## config.mk

```make
export PLATFORM = ihp-sg13g2
export DESIGN_NAME = bus_rr_matrix
export DESIGN_NICKNAME = d
export VERILOG_FILES = /design/src/rtl/bus_rr_matrix_pkg.sv /design/src/rtl/bus_rr_matrix_arbiter.sv /design/src/rtl/bus_rr_matrix.sv
export SDC_FILE = /design/constraint.sdc
export NUM_CORES = 1
export LEC_CHECK = 0
export BUFFER_PORTS_ARGS = -buffer_cell sg13g2_buf_4
export CAP_MARGIN = 20
export CORE_AREA = 18 18 178 181
export CTS_CLUSTER_SIZE = 8
export DETAILED_ROUTE_END_ITERATION = 8
export DIE_AREA = 0 0 196 199
export MAX_ROUTING_LAYER = Metal4
export PLACE_DENSITY = 0.87
export SLEW_MARGIN = 25
export SYNTH_ARGS = -nofsm -noshare
export SYNTH_HDL_FRONTEND = slang
export SYNTH_SLANG_ARGS = --single-unit
```

## constraint.sdc

```tcl
create_clock -name clk -period 1.5 [get_ports clk]
set_input_delay 0 -clock clk [delete_from_list [all_inputs] [get_ports clk]]
set_output_delay 0 -clock clk [all_outputs]
set_load 0.01 [all_outputs]
```

## src/rtl/bus_rr_matrix_pkg.sv

```systemverilog
// bus_rr_matrix_pkg: shared defaults and slicing macros for the round-robin bus matrix
// Macros: BRM_IDX picks the slave index from the top address bits,
//         BRM_SLICE picks element i of width w from a packed port vector.
`define BRM_IDX(a, aw, iw) a[(aw)-1 -: (iw)]
`define BRM_SLICE(v, i, w) v[(i)*(w) +: (w)]
package bus_rr_matrix_pkg;
    localparam int DEF_AW    = 16;
    localparam int DEF_DW    = 64;
    localparam int DEF_IDX_W = 3;
    localparam int ERR_RDATA = 0;
endpackage

```

## src/rtl/bus_rr_matrix_arbiter.sv

```systemverilog
// rr_arbiter: round-robin arbiter with grant hold, lockout mask and forced release
// Ports: clk, reset (sync, active-high); req, lockout per master; rel forces the
//        current owner off; grant is the registered one-hot grant, owner its index.
module rr_arbiter
    import bus_rr_matrix_pkg::*;
#(
    parameter int NUM_M = 2,
    parameter int OW    = NUM_M > 1 ? $clog2(NUM_M) : 1
) (
    input  logic             clk,
    input  logic             reset,
    input  logic [NUM_M-1:0] req,
    input  logic [NUM_M-1:0] lockout,
    input  logic             rel,
    output logic [NUM_M-1:0] grant,
    output logic [OW-1:0]    owner
);
    logic [OW-1:0]    ptr;
    logic [OW-1:0]    win;
    logic [NUM_M-1:0] elig;
    logic             found;
    logic             hold;
    assign hold = (|grant) & req[owner] & ~rel;
    // a released owner may not win the edge that releases it
    assign elig = req & ~lockout & ~(rel ? grant : '0);
    // scan downwards so the candidate closest to ptr is the last to win
    always_comb begin
        win   = '0;
        found = 1'b0;
        for (int j = NUM_M - 1; j >= 0; j--) begin
            if (elig[(int'(ptr) + j) % NUM_M]) begin
                found = 1'b1;
                win   = OW'((int'(ptr) + j) % NUM_M);
            end
        end
    end
    always_ff @(posedge clk) begin
        if (reset) begin
            grant <= '0;
            owner <= '0;
            ptr   <= '0;
        end else if (!hold) begin
            grant <= found ? NUM_M'(1) << win : '0;
            owner <= win;
            if (found) ptr <= (int'(win) == NUM_M - 1) ? '0 : win + 1'b1;
        end
    end
endmodule

```

## src/rtl/bus_rr_matrix.sv

```systemverilog
// bus_rr_matrix: NUM_M masters share one round-robin path to NUM_S address-decoded slaves
// Ports: clk, reset (sync, active-high);
//        m_req/m_wr/m_addr/m_dout  packed master requests, master i at [i*W +: W];
//        m_grant one-hot registered grant; m_din shared read data; m_rvalid per master;
//        s_sel/s_wr/s_addr/s_din forwarded access; s_dout packed slave read data (1-cycle);
//        dec_err pulses on an unmapped access; timeout_err pulses on a watchdog release.
module bus_rr_matrix
    import bus_rr_matrix_pkg::*;
#(
    parameter int NUM_M       = 2,
    parameter int NUM_S       = 4,
    parameter int AW          = DEF_AW,
    parameter int DW          = DEF_DW,
    parameter int IDX_W       = DEF_IDX_W,
    parameter int TIMEOUT_CYC = 256
) (
    input  logic                clk,
    input  logic                reset,
    input  logic [NUM_M-1:0]    m_req,
    input  logic [NUM_M-1:0]    m_wr,
    input  logic [NUM_M*AW-1:0] m_addr,
    input  logic [NUM_M*DW-1:0] m_dout,
    output logic [NUM_M-1:0]    m_grant,
    output logic [DW-1:0]       m_din,
    output logic [NUM_M-1:0]    m_rvalid,
    output logic [NUM_S-1:0]    s_sel,
    output logic                s_wr,
    output logic [AW-1:0]       s_addr,
    output logic [DW-1:0]       s_din,
    input  logic [NUM_S*DW-1:0] s_dout,
    output logic                dec_err,
    output logic                timeout_err
);
    localparam int OW = NUM_M > 1 ? $clog2(NUM_M) : 1;
    localparam int CW = TIMEOUT_CYC > 1 ? $clog2(TIMEOUT_CYC) : 1;
    logic [OW-1:0]    owner;
    logic [OW-1:0]    rd_m;
    logic [IDX_W-1:0] idx;
    logic [IDX_W-1:0] rd_idx;
    logic [CW-1:0]    cnt;
    logic [NUM_M-1:0] lockout;
    logic [DW-1:0]    din_q;
    logic             granted;
    logic             xfer;
    logic             mapped;
    logic             rel;
    logic             rd_v;
    logic             rd_map;
    rr_arbiter #(.NUM_M(NUM_M), .OW(OW)) u_arb (
        .clk     (clk),
        .reset   (reset),
        .req     (m_req),
        .lockout (lockout),
        .rel     (rel),
        .grant   (m_grant),
        .owner   (owner)
    );
    assign granted = |m_grant;
    assign xfer    = granted & m_req[owner];
    assign s_wr    = granted & m_wr[owner];
    assign s_addr  = granted ? `BRM_SLICE(m_addr, owner, AW) : '0;
    assign s_din   = granted ? `BRM_SLICE(m_dout, owner, DW) : '0;
    assign idx     = `BRM_IDX(s_addr, AW, IDX_W);
    assign mapped  = int'(idx) < NUM_S;
    assign s_sel   = (xfer & mapped) ? NUM_S'(1) << idx : '0;
    assign rel     = (TIMEOUT_CYC != 0) && xfer && cnt == CW'(TIMEOUT_CYC - 1);
    // read data is steered by the registered issuer, so a grant move cannot misroute it
    assign m_rvalid = rd_v ? NUM_M'(1) << rd_m : '0;
    assign m_din    = rd_v ? (rd_map ? `BRM_SLICE(s_dout, rd_idx, DW) : DW'(ERR_RDATA)) : din_q;
    always_ff @(posedge clk) begin
        if (reset) begin
            rd_v        <= 1'b0;
            rd_m        <= '0;
            rd_idx      <= '0;
            rd_map      <= 1'b0;
            din_q       <= '0;
            dec_err     <= 1'b0;
            timeout_err <= 1'b0;
            cnt         <= '0;
            lockout     <= '0;
        end else begin
            rd_v        <= xfer & ~s_wr;
            rd_m        <= owner;
            rd_idx      <= idx;
            rd_map      <= mapped;
            din_q       <= m_din;
            dec_err     <= xfer & ~mapped;
            timeout_err <= rel;
            cnt         <= (xfer & ~rel) ? cnt + 1'b1 : '0;
            lockout     <= (lockout & m_req) | (rel ? m_grant : '0);
        end
    end
endmodule

```

## ihp-sg13g2_excerpts/config.mk

```make
# From ihp-sg13g2/config.mk (excerpt)
# The design's config.mk overrides what is set with ?=.
export DONT_USE_CELLS += \
sg13g2_lgcp_1 \
sg13g2_sighold \
sg13g2_slgcp_1 \
sg13g2_dfrbp_2
export MIN_ROUTING_LAYER    ?= Metal2
export MAX_ROUTING_LAYER    ?= Metal5
```

## ihp-sg13g2_excerpts/tech.lef

```lef
# From ihp-sg13g2/lef/sg13g2_tech.lef (excerpt)
LAYER Metal1
  TYPE ROUTING ;
  DIRECTION HORIZONTAL ;
  PITCH 0.42 ;
  WIDTH 0.16 ;
END Metal1
LAYER Metal2
  TYPE ROUTING ;
  DIRECTION VERTICAL ;
  PITCH 0.48 ;
  WIDTH 0.20 ;
END Metal2
LAYER Metal3
  TYPE ROUTING ;
  DIRECTION HORIZONTAL ;
  PITCH 0.42 ;
  WIDTH 0.20 ;
END Metal3
LAYER Metal4
  TYPE ROUTING ;
  DIRECTION VERTICAL ;
  PITCH 0.48 ;
  WIDTH 0.20 ;
END Metal4
LAYER Metal5
  TYPE ROUTING ;
  DIRECTION HORIZONTAL ;
  PITCH 0.42 ;
  WIDTH 0.20 ;
END Metal5
# From ihp-sg13g2/lef/sg13g2_stdcell.lef (excerpt)
SITE CoreSite
  CLASS CORE ;
  SIZE 0.48 BY 3.78 ;
END CoreSite
```

## ihp-sg13g2_excerpts/setRC.tcl

```tcl
# From ihp-sg13g2/setRC.tcl (excerpt)
# Resistance in kohm and capacitance in pF, per um of wire. Final timing uses extracted values instead.
set_layer_rc -layer Metal2 -resistance 2.53519E-03 -capacitance 1.69121E-04
set_layer_rc -layer Metal3 -resistance 1.54329E-03 -capacitance 1.82832E-04
set_layer_rc -layer Metal4 -resistance 6.31424E-04 -capacitance 1.66454E-04
set_layer_rc -layer Metal5 -resistance 6.84051E-04 -capacitance 8.57431E-05
set_wire_rc -signal -resistance 2.07259E-03 -capacitance 1.73072E-04
set_wire_rc -clock -resistance 2.48603E-03 -capacitance 1.44812E-04
```

## ihp-sg13g2_excerpts/cells.lib

```liberty
/* An excerpt, not the whole library; the values are those that the flow read. Cells: for some kinds
   of gate, the type with the most instances after synthesis of the first run. It also covers part
   of the worst setup path after layout of the first run. Delay tables are given for some arcs of
   that path. Where several tables fit an arc's edges, the slowest sets its delay; tables that set
   no delay on this path are left out. Further tables are examples, with their first few index
   points only. Other cells, attributes and tables are omitted. */
/* ihp-sg13g2/lib/sg13g2_stdcell_typ_1p20V_25C.lib */
library (sg13g2_stdcell_typ_1p20V_25C) {
  delay_model : table_lookup;
  capacitive_load_unit (1,pf);
  leakage_power_unit : "1pW";
  time_unit : "1ns";
  voltage_unit : "1V";
  nom_temperature : 25;
  nom_voltage : 1.2;
  operating_conditions (sg13g2_stdcell_typ_1p20V_25C) {
    process : 1;
    temperature : 25;
    voltage : 1.2;
  }
  lu_table_template (TIMING_DELAY_7x7ds1) {
    variable_1 : input_net_transition;
    variable_2 : total_output_net_capacitance;
  }
  power_lut_template (passive_POWER_7x1ds1) {
    variable_1 : input_transition_time;
  }
  cell (sg13g2_a22oi_1) {
    area : 10.8486;
    cell_leakage_power : 138.865;
    pin (Y) {
      direction : "output";
      function : "!((A1*A2)+(B1*B2))";
      max_capacitance : 0.3;
    }
    pin (A1) {
      direction : "input";
      capacitance : 0.00310361;
    }
    pin (A2) {
      direction : "input";
      capacitance : 0.00309569;
    }
    pin (B1) {
      direction : "input";
      capacitance : 0.00303787;
    }
    pin (B2) {
      direction : "input";
      capacitance : 0.00301539;
    }
  }
  cell (sg13g2_buf_4) {
    area : 14.5152;
    pin (X) {
      direction : "output";
      function : "A";
      max_capacitance : 1.2;
      timing () {
        related_pin : "A";
        timing_sense : positive_unate;
        timing_type : combinational;
        cell_fall (TIMING_DELAY_7x7ds1) {
          index_1 ("0.0186, 0.0966, 0.174, 0.3294, 0.6408, 1.263, 2.5074");
          index_2 ("0.001, 0.0936, 0.156, 0.2592, 0.432, 0.72, 1.2");
          values ( \
            "0.0624446, 0.126646, 0.162059, 0.219971, 0.3164, 0.47678, 0.744084", \
            "0.0998451, 0.165055, 0.200625, 0.258456, 0.354944, 0.515315, 0.782426", \
            "0.124525, 0.191821, 0.227359, 0.285247, 0.381483, 0.541902, 0.809068", \
            "0.159644, 0.231784, 0.267445, 0.325087, 0.421314, 0.581694, 0.848629", \
            "0.206049, 0.287523, 0.324136, 0.381138, 0.476863, 0.636349, 0.903047", \
            "0.260422, 0.356317, 0.393672, 0.451581, 0.546171, 0.704788, 0.970741", \
            "0.316414, 0.433542, 0.476436, 0.536923, 0.632485, 0.792146, 1.05667" \
          );
        }
      }
    }
    pin (A) {
      direction : "input";
      capacitance : 0.00370215;
    }
  }
  cell (sg13g2_dfrbpq_1) {
    area : 48.9888;
    cell_leakage_power : 510.516;
    pin (Q) {
      direction : "output";
      function : "IQ";
      max_capacitance : 0.3;
    }
    pin (CLK) {
      direction : "input";
      capacitance : 0.00276968;
      internal_power () {
        rise_power (passive_POWER_7x1ds1) {
          index_1 ("0.0186, 0.0966");
          values ( \
            "0.0110468, 0.0106605" \
          );
        }
      }
    }
    pin (D) {
      direction : "input";
      capacitance : 0.00141962;
    }
    pin (RESET_B) {
      direction : "input";
      capacitance : 0.00508666;
    }
    ff (IQ,IQN) {
      clear : "RESET_B'";
      clocked_on : "CLK";
      next_state : "D";
    }
  }
  cell (sg13g2_inv_1) {
    area : 5.4432;
    cell_leakage_power : 63.0032;
    pin (Y) {
      direction : "output";
      function : "!(A)";
      max_capacitance : 0.3;
    }
    pin (A) {
      direction : "input";
      capacitance : 0.00286745;
    }
  }
  cell (sg13g2_mux4_1) {
    area : 38.1024;
    cell_leakage_power : 464.975;
    pin (X) {
      direction : "output";
      function : "(A0*(!S0*!S1))+(A1*(S0*!S1))+(A2*(!S0*S1))+(A3*(S0*S1))";
      max_capacitance : 0.3;
      timing () {
        related_pin : "S0";
        timing_sense : negative_unate;
        timing_type : combinational;
        when : "(A2 * !A3 * S1)";
        cell_fall (TIMING_DELAY_7x7ds1) {
          index_1 ("0.0186, 0.0966, 0.174, 0.3294, 0.6408, 1.263, 2.5074");
          index_2 ("0.001, 0.0234, 0.039, 0.0648, 0.108, 0.18, 0.3");
          values ( \
            "0.194835, 0.275779, 0.316005, 0.376246, 0.473544, 0.633285, 0.898353", \
            "0.234428, 0.315231, 0.355565, 0.416041, 0.513167, 0.672991, 0.938279", \
            "0.259685, 0.3404, 0.380296, 0.440952, 0.538142, 0.697789, 0.963171", \
            "0.296848, 0.377372, 0.417106, 0.477745, 0.574825, 0.734406, 0.999884", \
            "0.352369, 0.433161, 0.472763, 0.533236, 0.630368, 0.789764, 1.05485", \
            "0.432988, 0.514317, 0.554269, 0.61458, 0.711835, 0.871289, 1.13639", \
            "0.545097, 0.628162, 0.66899, 0.729649, 0.827378, 0.987331, 1.25271" \
          );
        }
      }
    }
    pin (A0) {
      direction : "input";
      capacitance : 0.0027824;
    }
    pin (A1) {
      direction : "input";
      capacitance : 0.00275974;
    }
    pin (A2) {
      direction : "input";
      capacitance : 0.00278105;
    }
    pin (A3) {
      direction : "input";
      capacitance : 0.00284281;
    }
    pin (S0) {
      direction : "input";
      capacitance : 0.00824878;
    }
    pin (S1) {
      direction : "input";
      capacitance : 0.00501805;
    }
  }
  cell (sg13g2_nor2b_1) {
    area : 9.072;
    cell_leakage_power : 130.258;
    pin (Y) {
      direction : "output";
      function : "!(A+!B_N)";
      max_capacitance : 0.3;
    }
    pin (A) {
      direction : "input";
      capacitance : 0.00292348;
    }
    pin (B_N) {
      direction : "input";
      capacitance : 0.00226593;
    }
  }
}
```

Cells and area after synthesis of the first run, for the excerpt's cell types
{ "synth_cells_by_type": {"columns": ["cell", "count", "area_um2"], "rows": [
  ["nor2b_1", 130, 1179.4],
  ["dfrbpq_1", 85, 4164.0],
  ["inv_1", 85, 462.7],
  ["a22oi_1", 81, 878.7],
  ["mux4_1", 64, 2438.6],
  ["buf_4", 8, 116.1],
  ["other types (24)", 188, 2006.7],
  ["total", 641, 11246.2]
]} }

Cell delays on the worst setup path of the routed design of the first run
Extracted parasitics: loads include the wires, and delays are computed at the effective capacitance, not at the whole load.
{ "layout_launch": {"path_type": "reg2out", "launch_clk_at_ns": 0.2910} }
{ "layout_arcs": {"columns": ["cell", "arc", "edges", "input_wire_delay_ns", "in_slew_ns", "output_load_pF", "arc_delay_ns"], "rows": [
  ["dfrbpq_1", "CLK to Q", "rise to rise", 0.0000, 0.0286, 0.0448, 0.2853],
  ["buf_2", "A to X", "rise to rise", 0.0007, 0.1863, 0.0914, 0.2544],
  ["mux4_1", "S0 to X", "rise to fall", 0.0016, 0.1921, 0.0100, 0.2965],
  ["a21o_1", "A2 to X", "fall to fall", 0.0001, 0.0602, 0.0200, 0.1718],
  ["buf_4", "A to X", "fall to fall", 0.0005, 0.0781, 0.0160, 0.1015]
]} }
{ "layout_path_end": {"arrival_ns": 1.4036, "t_required_ns": 1.5000, "slack_ns": 0.0964} }

==> results of run 1 <==
-- cell usage after synthesis, types with 2 or more instances --
| cell type | n | area [um^2] |
|---|---|---|
| sg13g2_buf_8 | 5 | 118 |
| sg13g2_a22oi_1 | 81 | 879 |
| sg13g2_nand2b_2 | 2 | 29.0 |
| sg13g2_buf_2 | 21 | 191 |
| sg13g2_dfrbpq_1 | 85 | 4160 |
| sg13g2_a21o_1 | 65 | 826 |
| sg13g2_inv_1 | 85 | 463 |
| sg13g2_and3_1 | 2 | 25.4 |
| sg13g2_nand3_1 | 6 | 54.4 |
| sg13g2_nand2b_1 | 4 | 36.3 |
| sg13g2_and2_1 | 2 | 18.1 |
| sg13g2_buf_4 | 8 | 116 |
| sg13g2_a21oi_1 | 5 | 45.4 |
| sg13g2_and4_1 | 2 | 29.0 |
| sg13g2_nand2_1 | 7 | 50.8 |
| sg13g2_xnor2_1 | 2 | 29.0 |
| sg13g2_buf_1 | 27 | 196 |
| sg13g2_mux4_1 | 64 | 2440 |
| sg13g2_nor2b_1 | 130 | 1180 |
| sg13g2_nor2_1 | 23 | 167 |
| sg13g2_nand4_1 | 2 | 21.8 |
| sg13g2_xor2_1 | 5 | 72.6 |
-- worst max-delay path, delay by kind of cell, from the launching register on --
family	cells	cell delay [ns]
AOI/OAI and AO/OA	1	0.17
buffers and inverters	2	0.35
DFF	1	0.29
muxes	1	0.30
-- flip-flops by register name (all words and copies together) (netlist names) --
name / flops
rd_m: 1
u_arb.grant: 1
cnt: 8
timeout_err: 1
u_arb.ptr: 1
dec_err: 1
din_q: 64
lockout: 2
rd_v: 1
rd_map: 1
u_arb.owner: 1
rd_idx: 3
-- layout make-up --
type,instances,area (um^2),share of cell area
flip-flops and latches,85,4170,0.196
repair buffers,661,9190,0.433
tie cells,85,617,0.0290
clock buffers,17,749,0.0353
multi-input cells,409,5990,0.282
clock inverters,11,59.9,0.00282
inverters,85,463,0.0218
-- cell families after synthesis --
| group | after synthesis | synth area share |
|---|---|---|
| DFF | 85 | 0.370 |
| muxes | 65 | 0.218 |
| other | 1 | 0.000645 |
| and+or+nand+nor | 184 | 0.148 |
| AOI/OAI and AO/OA | 153 | 0.158 |
| buffers and inverters | 146 | 0.0963 |
| xor gates and xnor gates | 7 | 0.00903 |
-- repair_timing --
| item | 4_1_cts | 5_1_grt |
|---|---|---|
| hold endpoints to repair | 6 | 0 |
| setup buffers | 0 | 1 |
| hold buffers | 4 | 0 |
| resized for setup | 5 | 15 |
| setup endpoints to repair | 21 | 31 |
-- power breakdown --
part	internal (W)	switching (W)	total, W
registers	0.00313	0.0000161	0.00314
clock network	0.00162	0.000739	0.00236
logic	0.00107	0.000625	0.00169
total	0.00581	0.00138	0.00719
-- cell usage in the layout, fill, tap and decap left out, drive strengths merged --
cell	synthesis	layout
and4	2	2
dlygate4sd3	0	4
buf	61	674
a221oi	1	1
mux4	64	64
nor2b	131	131
tiehi	1	85
and3	2	2
mux2	1	1
nand2b	6	6
nand3	6	6
o21ai	1	1
nor2	23	23
nand4	2	2
xor2	5	5
dfrbpq	85	85
a22oi	81	81
a21oi	5	5
and2	2	2
xnor2	2	2
nand2	8	8
inv	85	96
nor3	2	2
a21o	65	65
-- through the flow --
step | setup TNS [ns] | util | power [W] | cells
2_1_floorplan | 0 | - | 0.00377 | 725
3_3_place_gp | 0 | 0.803 | 0.00479 | 1320
3_5_place_dp | 0 | 0.803 | 0.00482 | 1320
4_1_cts | 0 | 0.838 | 0.00720 | 1352
5_1_grt | -0.00568 | 0.839 | 0.00740 | 1353
6_report | 0 | 0.839 | 0.00719 | 1353
-- how the worst max path moves through the flow --
| stage | from | endpoint | slack (ns) | depth (start not counted) |
|---|---|---|---|---|
| floorplan | u_arb.grant[0]$_SDFFE_PP0N_ | cnt[3]$_SDFF_PP0_ | 0.47 | 8 |
| global placement | u_arb.owner$_SDFFE_PP0N_ | s_din[41] | 0.30 | 7 |
| detailed placement | u_arb.owner$_SDFFE_PP0N_ | s_din[62] | 0.22 | 7 |
| CTS | u_arb.grant[0]$_SDFFE_PP0N_ | s_din[41] | 0.01 | 7 |
| global route | u_arb.grant[0]$_SDFFE_PP0N_ | s_sel[1] | -0.006 | 7 |
| finish | rd_idx[0]$_SDFF_PP0_ | m_din[4] | 0.1 | 4 |
-- per-layer routing --
layer   part of all wire  up-vias
Metal1                 -     3721
Metal2              0.51     3509
Metal3              0.44      276
Metal4             0.052        0
Metal5                 0        -
==> flow_summary_export.csv, run 1 <==
group,metric,value,unit
run_status,outcome,"finished with violations",
run_status,violations,"fanout limit",
setup_path,regToRegEndpoint,"lockout[0]$_SDFF_PP0_",
placement,pre_cts_ws,0.222,ns
worst_hold_path,worst_hold_path.endpoint,"rd_idx[1]$_SDFF_PP0_",
setup_path,critical_path.max_fanout,7,
global_routing,antenna_found_initial,0,
floorplan,io_pins,577,
setup_path,cp-end-kind,"output port",
placement,post_dp_cell_area,20300,um^2
floorplan,die-area,39000,um^2
clock_tree,clk_pin_slew,0.03,ns
finish,stdcell_area,21200,um^2
worst_hold_path,hp-start,"m_addr[30]",
drt,antenna_violating_nets_post_route,0,
sta,timing_worst_slew_pin_value,0.248,ns
floorplan,die_h,199,um
clock_tree,clock_sinks,85,
global_routing,metal4_usage,0.0119,
floorplan,tap_cells,0,
sta,timing.clock.skew,0.00673,ns
setup_path,series_of_cell_instances_along_the_critical_path,"buf_2 > mux4_1 > a21o_1 > buf_4",
logic_synthesis,syn_area,11200,um^2
power_and_ir_drop,ir_worst_vdd,0.00628,V
global_routing,grt_pass1_vias,7733,
drt,avgViaCountPerCell,5.55,
finish,filler_cells_inserted,898,
clock_tree,clock_tree.htree_level_count,4,
logic_synthesis,yosysWarningCount,1,
sta,max_fanout_violation_count,1,
placement,place.port_buffers,576,
global_routing,global_route.overflow_total,0,
floorplan,start_util,0.445,
finish,antennaDiodeCount,0,
drt,detailroute.wirelength.metal3,22.1,mm
global_routing,grt.busiest_layer,"Metal2",
clock_tree,clock-root-buffer,"sg13g2_buf_8",
floorplan,fp.dieW,196,um
clock_tree,worstSkewPairLatency,0.30,ns
clock_tree,clock_path_buffers,2,
worst_hold_path,hold_path_depth,3,
drt,detail_route.wirelength,50.2,mm
floorplan,placeable_core_region,25300,um^2
setup_path,crit_required,1.50,ns
drt,initialDrtViolationCount,577,
drt,dr.pass1.iters,7,
global_routing,gr-usage-metal2,0.421,
finish,drive_above_1_share,0.469,
setup_path,worst_setup_path_start_kind,"flop",
sta,period_share,0.936,
sta,min_period,1.40,ns
logic_synthesis,synthesis.area_per_instance,17.5,um^2
sta,report.final.slew_viol_count,0,
setup_path,max_stage_delay,0.30,ns
setup_path,reg2reg_depth,5,
drt,detail_route.drc_violations,0,
sta,total_of_endpoints_with_negative_setup_slack_in_the_final_report,0,
placement,gpl.final_weighted_congestion,0.916,
sta,post-route-worst-setup-slack,0.0964,ns
global_routing,grt_pass1_wl,69.3,mm
drt,routed-via-count,7506,
setup_path,r2r_slack,0.17,ns
logic_synthesis,syn-instance-count,641,
clock_tree,tritoncts,"done",
global_routing,global_route.usage.total,0.231,
power_and_ir_drop,static-leakage-power,500,nW
logic_synthesis,synth_sequential_area_ratio,0.370,
clock_tree,cts_buffers,17,
global_routing,largest_net_degree_at_the_start_of_global_routing,17,
drt,avgRoutedWirePerCell,37.1,um
global_routing,metal3_layer_usage_reported_by_global_route,0.254,
logic_synthesis,synth_seq_cells,85,
sta,slew_headroom,0.901,
logic_synthesis,postSynth.topFlopCell,"sg13g2_dfrbpq_1",
sta,final_hold_viol_count,0,
drt,dr_wl_metal4,2.62,mm
job,drv_cap,0,
sta,fmax,712,MHz
setup_path,arrival,1.40,ns
logic_synthesis,synth_cell_types,30,
sta,hold_ws,0.0127,ns
placement,post-dp-hpwl,44.4,mm
floorplan,floorplan.rows,42,
setup_path,slowest_cell_on_the_critical_path,"sg13g2_mux4_1",
finish,syn_to_final_growth,88.8,%
worst_hold_path,hp-class,"in2reg",
finish,finalNetCount,1766,
power_and_ir_drop,powerDensity,339,nW/um^2
drt,drt-metal2-wl,25.5,mm
setup_path,worst-setup-path-type,"reg2out",
setup_path,worstReg2RegStart,"u_arb.grant[0]$_SDFFE_PP0N_",
(Power assumes the default switching activity.)
==> run 2, diff against run 1 <==
Settings changed: CORE_AREA 18 18 178 181 to default, CORE_ASPECT_RATIO from default to 1.75, CORE_UTILIZATION from default to 45, DIE_AREA 0 0 196 199 to default, PLACE_DENSITY 0.87 to 0.88, SLEW_MARGIN 25 to default.
==> run 2 against run 1 <==
- the run still ends with fanout limit unresolved
- count of clock-buffer cells in the layout stayed put
- first-iteration DRC count is 8.3% higher
- flip-flop and latch count stayed put
- largest cell class unchanged
- die area is 3.3% lower
- via count is 3.0% higher
- cell count is 0.67% higher
- worst setup slack worse by 0.019 ns
- global-route usage is 1.2 points higher
- sequential power hardly changed
- routed wire length is 0.68% higher
==> flow_summary_export.csv, run 2 (same netlist as run 1, synthesis figures left out) <==
group,metric,value,unit
run_status,outcome,"finished with violations",
run_status,violations,"fanout limit",
worst_hold_path,worst_hold_path.endpoint,"rd_v$_SDFF_PP0_",
power_and_ir_drop,p_comb_frac,0.234,
power_and_ir_drop,seq_power_share,0.437,
sta,max_fanout_violation_count,1,
finish,syn_to_final_growth,88.9,%
power_and_ir_drop,ir_worst_vdd,0.00818,V
clock_tree,clk_pin_slew,0.03,ns
setup_path,worst-setup-path-type,"reg2out",
worst_hold_path,hp-class,"in2reg",
finish,antennaDiodeCount,0,
floorplan,floorplan.rows,54,
finish,layout.cells.most_common,"sg13g2_buf_4",
placement,pre_cts_ws,0.255,ns
global_routing,antenna_found_initial,0,
floorplan,io_pins,577,
sta,fmax,703,MHz
drt,dr.pass1.iters,5,
power_and_ir_drop,power.switching,0.00138,W
clock_tree,cts_buffers,17,
clock_tree,tritoncts,"done",
sta,slew_headroom,0.865,
sta,period_share,0.949,
power_and_ir_drop,static-leakage-power,440,nW
sta,totalNegativeSetupSlack,0,ns
power_and_ir_drop,internal-power,0.00581,W
clock_tree,clock_path_buffers,2,
setup_path,arrival,1.42,ns
drt,avgViaCountPerCell,5.68,
floorplan,tap_cells,0,
floorplan,start_util,0.463,
setup_path,reg2reg_depth,4,
floorplan,die-area,37700,um^2
global_routing,global_route.overflow_total,0,
worst_hold_path,hold_path_depth,4,
drt,detailroute.wirelength.metal3,23.0,mm
finish,finalNetCount,1775,
drt,dr_wl_metal4,2.96,mm
drt,routed-via-count,7734,
power_and_ir_drop,clock_power_share,0.329,
drt,antenna_violating_nets_post_route,0,
setup_path,crit_required,1.50,ns
sta,final_hold_viol_count,0,
floorplan,die_h,244,um
setup_path,worst_setup_path_start_kind,"flop",
drt,avgRoutedWirePerCell,37.1,um
drt,detail_route.wirelength,50.5,mm
finish,drive_above_1_share,0.464,
global_routing,grt_pass1_wl,69.3,mm
clock_tree,clock_tree.htree_level_count,4,
sta,timing.clock.skew,0.00746,ns
drt,detail_route.drc_violations,0,
setup_path,regToRegEndpoint,"din_q[48]$_SDFF_PP0_",
finish,largest_reg_flops,64,
global_routing,largest_net_degree_at_the_start_of_global_routing,17,
placement,place.port_buffers,576,
worst_hold_path,hp-start,"m_wr[0]",
finish,reg_with_most_ffs,"din_q",
finish,layout_top_registers,"din_q (64), cnt (8), rd_idx (3)",
setup_path,worstReg2RegStart,"rd_idx[0]$_SDFF_PP0_",
setup_path,r2r_slack,0.27,ns
global_routing,grt_pass1_vias,7650,
clock_tree,clock_sinks,85,
global_routing,global_route.usage.total,0.244,
floorplan,placeable_core_region,24300,um^2
clock_tree,worstSkewPairLatency,0.30,ns
power_and_ir_drop,power_switching_share,0.192,
finish,filler_cells_inserted,794,
job,drv_cap,0,
clock_tree,clock-root-buffer,"sg13g2_buf_8",
placement,post-dp-hpwl,42.7,mm
sta,total_of_endpoints_with_negative_setup_slack_in_the_final_report,0,
sta,post-route-worst-setup-slack,0.0772,ns
setup_path,critical_path.max_fanout,8,
sta,report.final.slew_viol_count,0,
setup_path,cp-end-kind,"output port",
sta,timing_worst_slew_pin_value,0.340,ns
finish,layout.cells.most_common_list,"sg13g2_buf_4, sg13g2_nor2b_1, sg13g2_inv_1, sg13g2_tiehi, sg13g2_dfrbpq_1",
floorplan,fp.dieW,155,um
power_and_ir_drop,powerDensity,338,nW/um^2
drt,drt-metal2-wl,24.6,mm
placement,gpl.final_weighted_congestion,0.960,
drt,initialDrtViolationCount,625,
sta,min_period,1.42,ns
-- run 2: layer usage --
layer   GRT usage  vias to the layer above  part of all wire
Metal1          -                     3733                 -
Metal2      0.444                     3636              0.49
Metal3      0.269                      365              0.45
Metal4     0.0101                        0             0.058
Metal5          -                        -                 0
-- run 2: worst max path at each step --
| stage | end | startpoint | depth (start not counted) |
|---|---|---|---|
| finish | s_sel[1] | u_arb.grant[0]$_SDFFE_PP0N_ | 6 |
| global route | s_din[43] | u_arb.grant[0]$_SDFFE_PP0N_ | 7 |
| CTS | s_din[11] | u_arb.owner$_SDFFE_PP0N_ | 7 |
| detailed placement | din_q[37]$_SDFF_PP0_ | rd_idx[0]$_SDFF_PP0_ | 5 |
| global placement | din_q[6]$_SDFF_PP0_ | rd_idx[0]$_SDFF_PP0_ | 5 |
| floorplan | cnt[3]$_SDFF_PP0_ | u_arb.grant[0]$_SDFFE_PP0N_ | 8 |
-- run 2: worst max-delay path: stages (launching register included) --
cell,delay (ns)
sg13g2_dfrbpq_1,0.22
sg13g2_nor2b_2,0.21
sg13g2_a22oi_1,0.17
sg13g2_inv_1,0.10
sg13g2_nand3_1,0.13
sg13g2_nor2_1,0.15
sg13g2_buf_4,0.14
-- run 2: area by class of cell --
type | count | area [um^2] | area share
Inverter | 85 | 463 | 0.0218
Sequential cell | 85 | 4170 | 0.196
Clock inverter | 11 | 59.9 | 0.00282
Multi-Input combinational cell | 409 | 6000 | 0.282
Timing Repair Buffer | 670 | 9190 | 0.433
Clock buffer | 17 | 749 | 0.0353
Tie cell | 85 | 617 | 0.0290
-- run 2: power by group through the flow --
stage,Sequential (W),Combinational [W],Clock (W)
2_1_floorplan,0.00316,0.000607,0
3_3_place_gp,0.00317,0.00158,0
3_5_place_dp,0.00317,0.00162,0
4_1_cts,0.00314,0.00165,0.00238
5_1_grt,0.00314,0.00177,0.00247
6_report,0.00314,0.00168,0.00236
-- run 2: metrics by stage --
stage | total power [W] | util | hold WS, ns | cell area [um^2] | cells
2_1_floorplan | 0.00377 | - | 0.0857 | 11900 | 725
3_3_place_gp | 0.00475 | 0.835 | 0.143 | 20300 | 1327
3_5_place_dp | 0.00479 | 0.835 | 0.144 | 20300 | 1327
4_1_cts | 0.00717 | 0.872 | 0.00282 | 21200 | 1359
5_1_grt | 0.00738 | 0.874 | 0.00866 | 21200 | 1362
6_report | 0.00719 | 0.874 | 0.00930 | 21200 | 1362
-- run 2: timing repair --
item | 4_1_cts | 5_1_grt
hold endpoints to repair | 8 | 0
hold buffers | 4 | 0
gates resized for setup | 2 | 19
endpoints found under the setup margin | 7 | 57
setup buffers | 0 | 3
==> run 3, diff against run 2 <==
Settings changed: CORE_UTILIZATION 45 to 42, PLACE_DENSITY 0.88 to 0.83.
Clock period 1.5 ns to 1.33 ns, I/O delays scaled along.
==> run 3 against run 2 <==
- the flow still finishes with violations (fanout limit)
- via count is 6.7% lower
- flip-flop and latch count stayed put
- first-iteration DRC count down 15%
- global-route usage shrank 2.8 points
- die area increased by 5.8%
- sequential power grew 13%
- hold slack better by 0.021 ns
==> flow_summary_export.csv, run 3 (same netlist as run 1, synthesis figures left out) <==
group,metric,value,unit
run_status,outcome,"finished with violations",
run_status,violations,"fanout limit",
global_routing,global_route.overflow_total,0,
placement,post-dp-hpwl,41.8,mm
clock_tree,worstSkewPairLatency,0.29,ns
finish,filler_cells_inserted,1014,
sta,totalNegativeSetupSlack,0,ns
floorplan,tap_cells,0,
sta,hold_ws,0.0299,ns
finish,layout.cells.most_common_list,"sg13g2_buf_4, sg13g2_nor2b_1, sg13g2_inv_1, sg13g2_tiehi, sg13g2_dfrbpq_1",
finish,layout.cells.most_common,"sg13g2_buf_4",
job,drv_cap,0,
drt,detail_route.wirelength,47.1,mm
drt,antenna_violating_nets_post_route,0,
power_and_ir_drop,powerDensity,375,nW/um^2
sta,min_period,1.27,ns
floorplan,die_h,252,um
global_routing,global_route.usage.total,0.216,
drt,routed-via-count,7215,
placement,pre_cts_ws,0.186,ns
global_routing,largest_net_degree_at_the_start_of_global_routing,17,
floorplan,placeable_core_region,26100,um^2
setup_path,cp-end-kind,"output port",
clock_tree,tritoncts,"done",
power_and_ir_drop,ir_worst_vdd,0.0125,V
sta,grt_setup_unrepaired,"true",
placement,gpl.final_weighted_congestion,0.909,
sta,timing.clock.skew,0.00767,ns
drt,avgViaCountPerCell,5.25,
finish,stdcell_area,21600,um^2
global_routing,grt_pass1_vias,7601,
drt,initialDrtViolationCount,533,
placement,place.port_buffers,576,
clock_tree,cts_buffers,17,
global_routing,antenna_found_initial,0,
finish,antennaDiodeCount,0,
finish,largest_reg_flops,64,
power_and_ir_drop,fin_total_pwr,0.00811,W
setup_path,worst_setup_path_start_kind,"flop",
clock_tree,clock_tree.htree_level_count,4,
setup_path,crit_required,1.33,ns
drt,dr.pass1.iters,5,
sta,max_fanout_violation_count,1,
sta,report.final.slew_viol_count,0,
setup_path,worst-setup-path-type,"reg2out",
sta,final_hold_viol_count,0,
clock_tree,clk_pin_slew,0.03,ns
floorplan,io_pins,577,
finish,syn_to_final_growth,92.3,%
clock_tree,clock_path_buffers,2,
finish,finalNetCount,1787,
finish,drive_above_1_share,0.478,
sta,period_share,0.953,
clock_tree,clock-root-buffer,"sg13g2_buf_8",
sta,fmax,789,MHz
floorplan,start_util,0.431,
sta,post-route-worst-setup-slack,0.0630,ns
floorplan,fp.dieW,159,um
global_routing,grt_pass1_wl,65.6,mm
power_and_ir_drop,static-leakage-power,523,nW
drt,avgRoutedWirePerCell,34.3,um
sta,slew_headroom,0.906,
sta,timing_worst_slew_pin_value,0.235,ns
finish,reg_with_most_ffs,"din_q",
placement,post_dp_cell_area,20400,um^2
worst_hold_path,hp-class,"in2reg",
finish,layout_top_registers,"din_q (64), cnt (8), rd_idx (3)",
floorplan,die-area,39900,um^2
setup_path,arrival,1.27,ns
drt,detail_route.drc_violations,0,
setup_path,critical_path.max_fanout,8,
clock_tree,clock_sinks,85,
sta,total_of_endpoints_with_negative_setup_slack_in_the_final_report,0,
floorplan,floorplan.rows,56,
run 3: area by class of cell:
cell class	count	area, um^2	share of cell area
sequential	85	4170	0.193
clock buffer	17	749	0.0346
clock inverter	11	59.9	0.00277
timing repair buffer	682	9570	0.442
multi-input combinational	409	6000	0.277
tie	85	617	0.0285
inverter	85	464	0.0215
run 3: power breakdown:
group	switching, W	internal [W]
clock	0.000827	0.00182
sequential	0.0000154	0.00353
combinational	0.000670	0.00125
run 3: repair_timing:
| action | CTS | global route |
|---|---|---|
| gates resized for setup | 18 | 31 |
| setup endpoints to repair | 68 | 111 |
| hold endpoints to repair | 14 | 0 |
| pin swaps | 0 | 2 |
| setup buffers | 0 | 6 |
| cloned | 0 | 0 |
| hold buffers | 9 | 0 |
run 3: per-stage QoR:
| step | std cells | util |
|---|---|---|
| finish | 1374 | 0.829 |
| global route | 1374 | 0.829 |
| CTS | 1368 | 0.821 |
| detailed placement | 1331 | 0.783 |
| global placement | 1331 | 0.783 |
| floorplan | 725 | - |
run 3: worst max-delay path, cell delays in order (launching register included):
cell and delay (ns):
sg13g2_dfrbpq_1 0.19, sg13g2_buf_8 0.10, sg13g2_buf_4 0.17, sg13g2_mux4_1 0.28, sg13g2_a21o_1 0.14, sg13g2_buf_4 0.09
run 3: final timing paths:
| path | from | cells after the start | slack (ns) | to |
|---|---|---|---|---|
| worst max-delay path | rd_idx[0]$_SDFF_PP0_ | 5 | 0.06 | m_din[8] |
| worst min-delay path | m_addr[15] | 3 | 0.03 | dec_err$_SDFF_PP0_ |
| worst max register to register | u_arb.grant[0]$_SDFFE_PP0N_ | 7 | 0.07 | rd_v$_SDFF_PP0_ |
| worst min register to register | cnt[0]$_SDFF_PP0_ | 1 | 0.32 | cnt[0]$_SDFF_PP0_ |
run 3: per-layer routing:
| layer | GRT usage | wire length, um | up-vias |
|---|---|---|---|
| Metal3 | 0.252 | 22400 | 171 |
| Metal1 | - | - | 3755 |
| Metal5 | - | 0 | - |
| Metal2 | 0.379 | 23300 | 3289 |
| Metal4 | 0.00553 | 1390 | 0 |
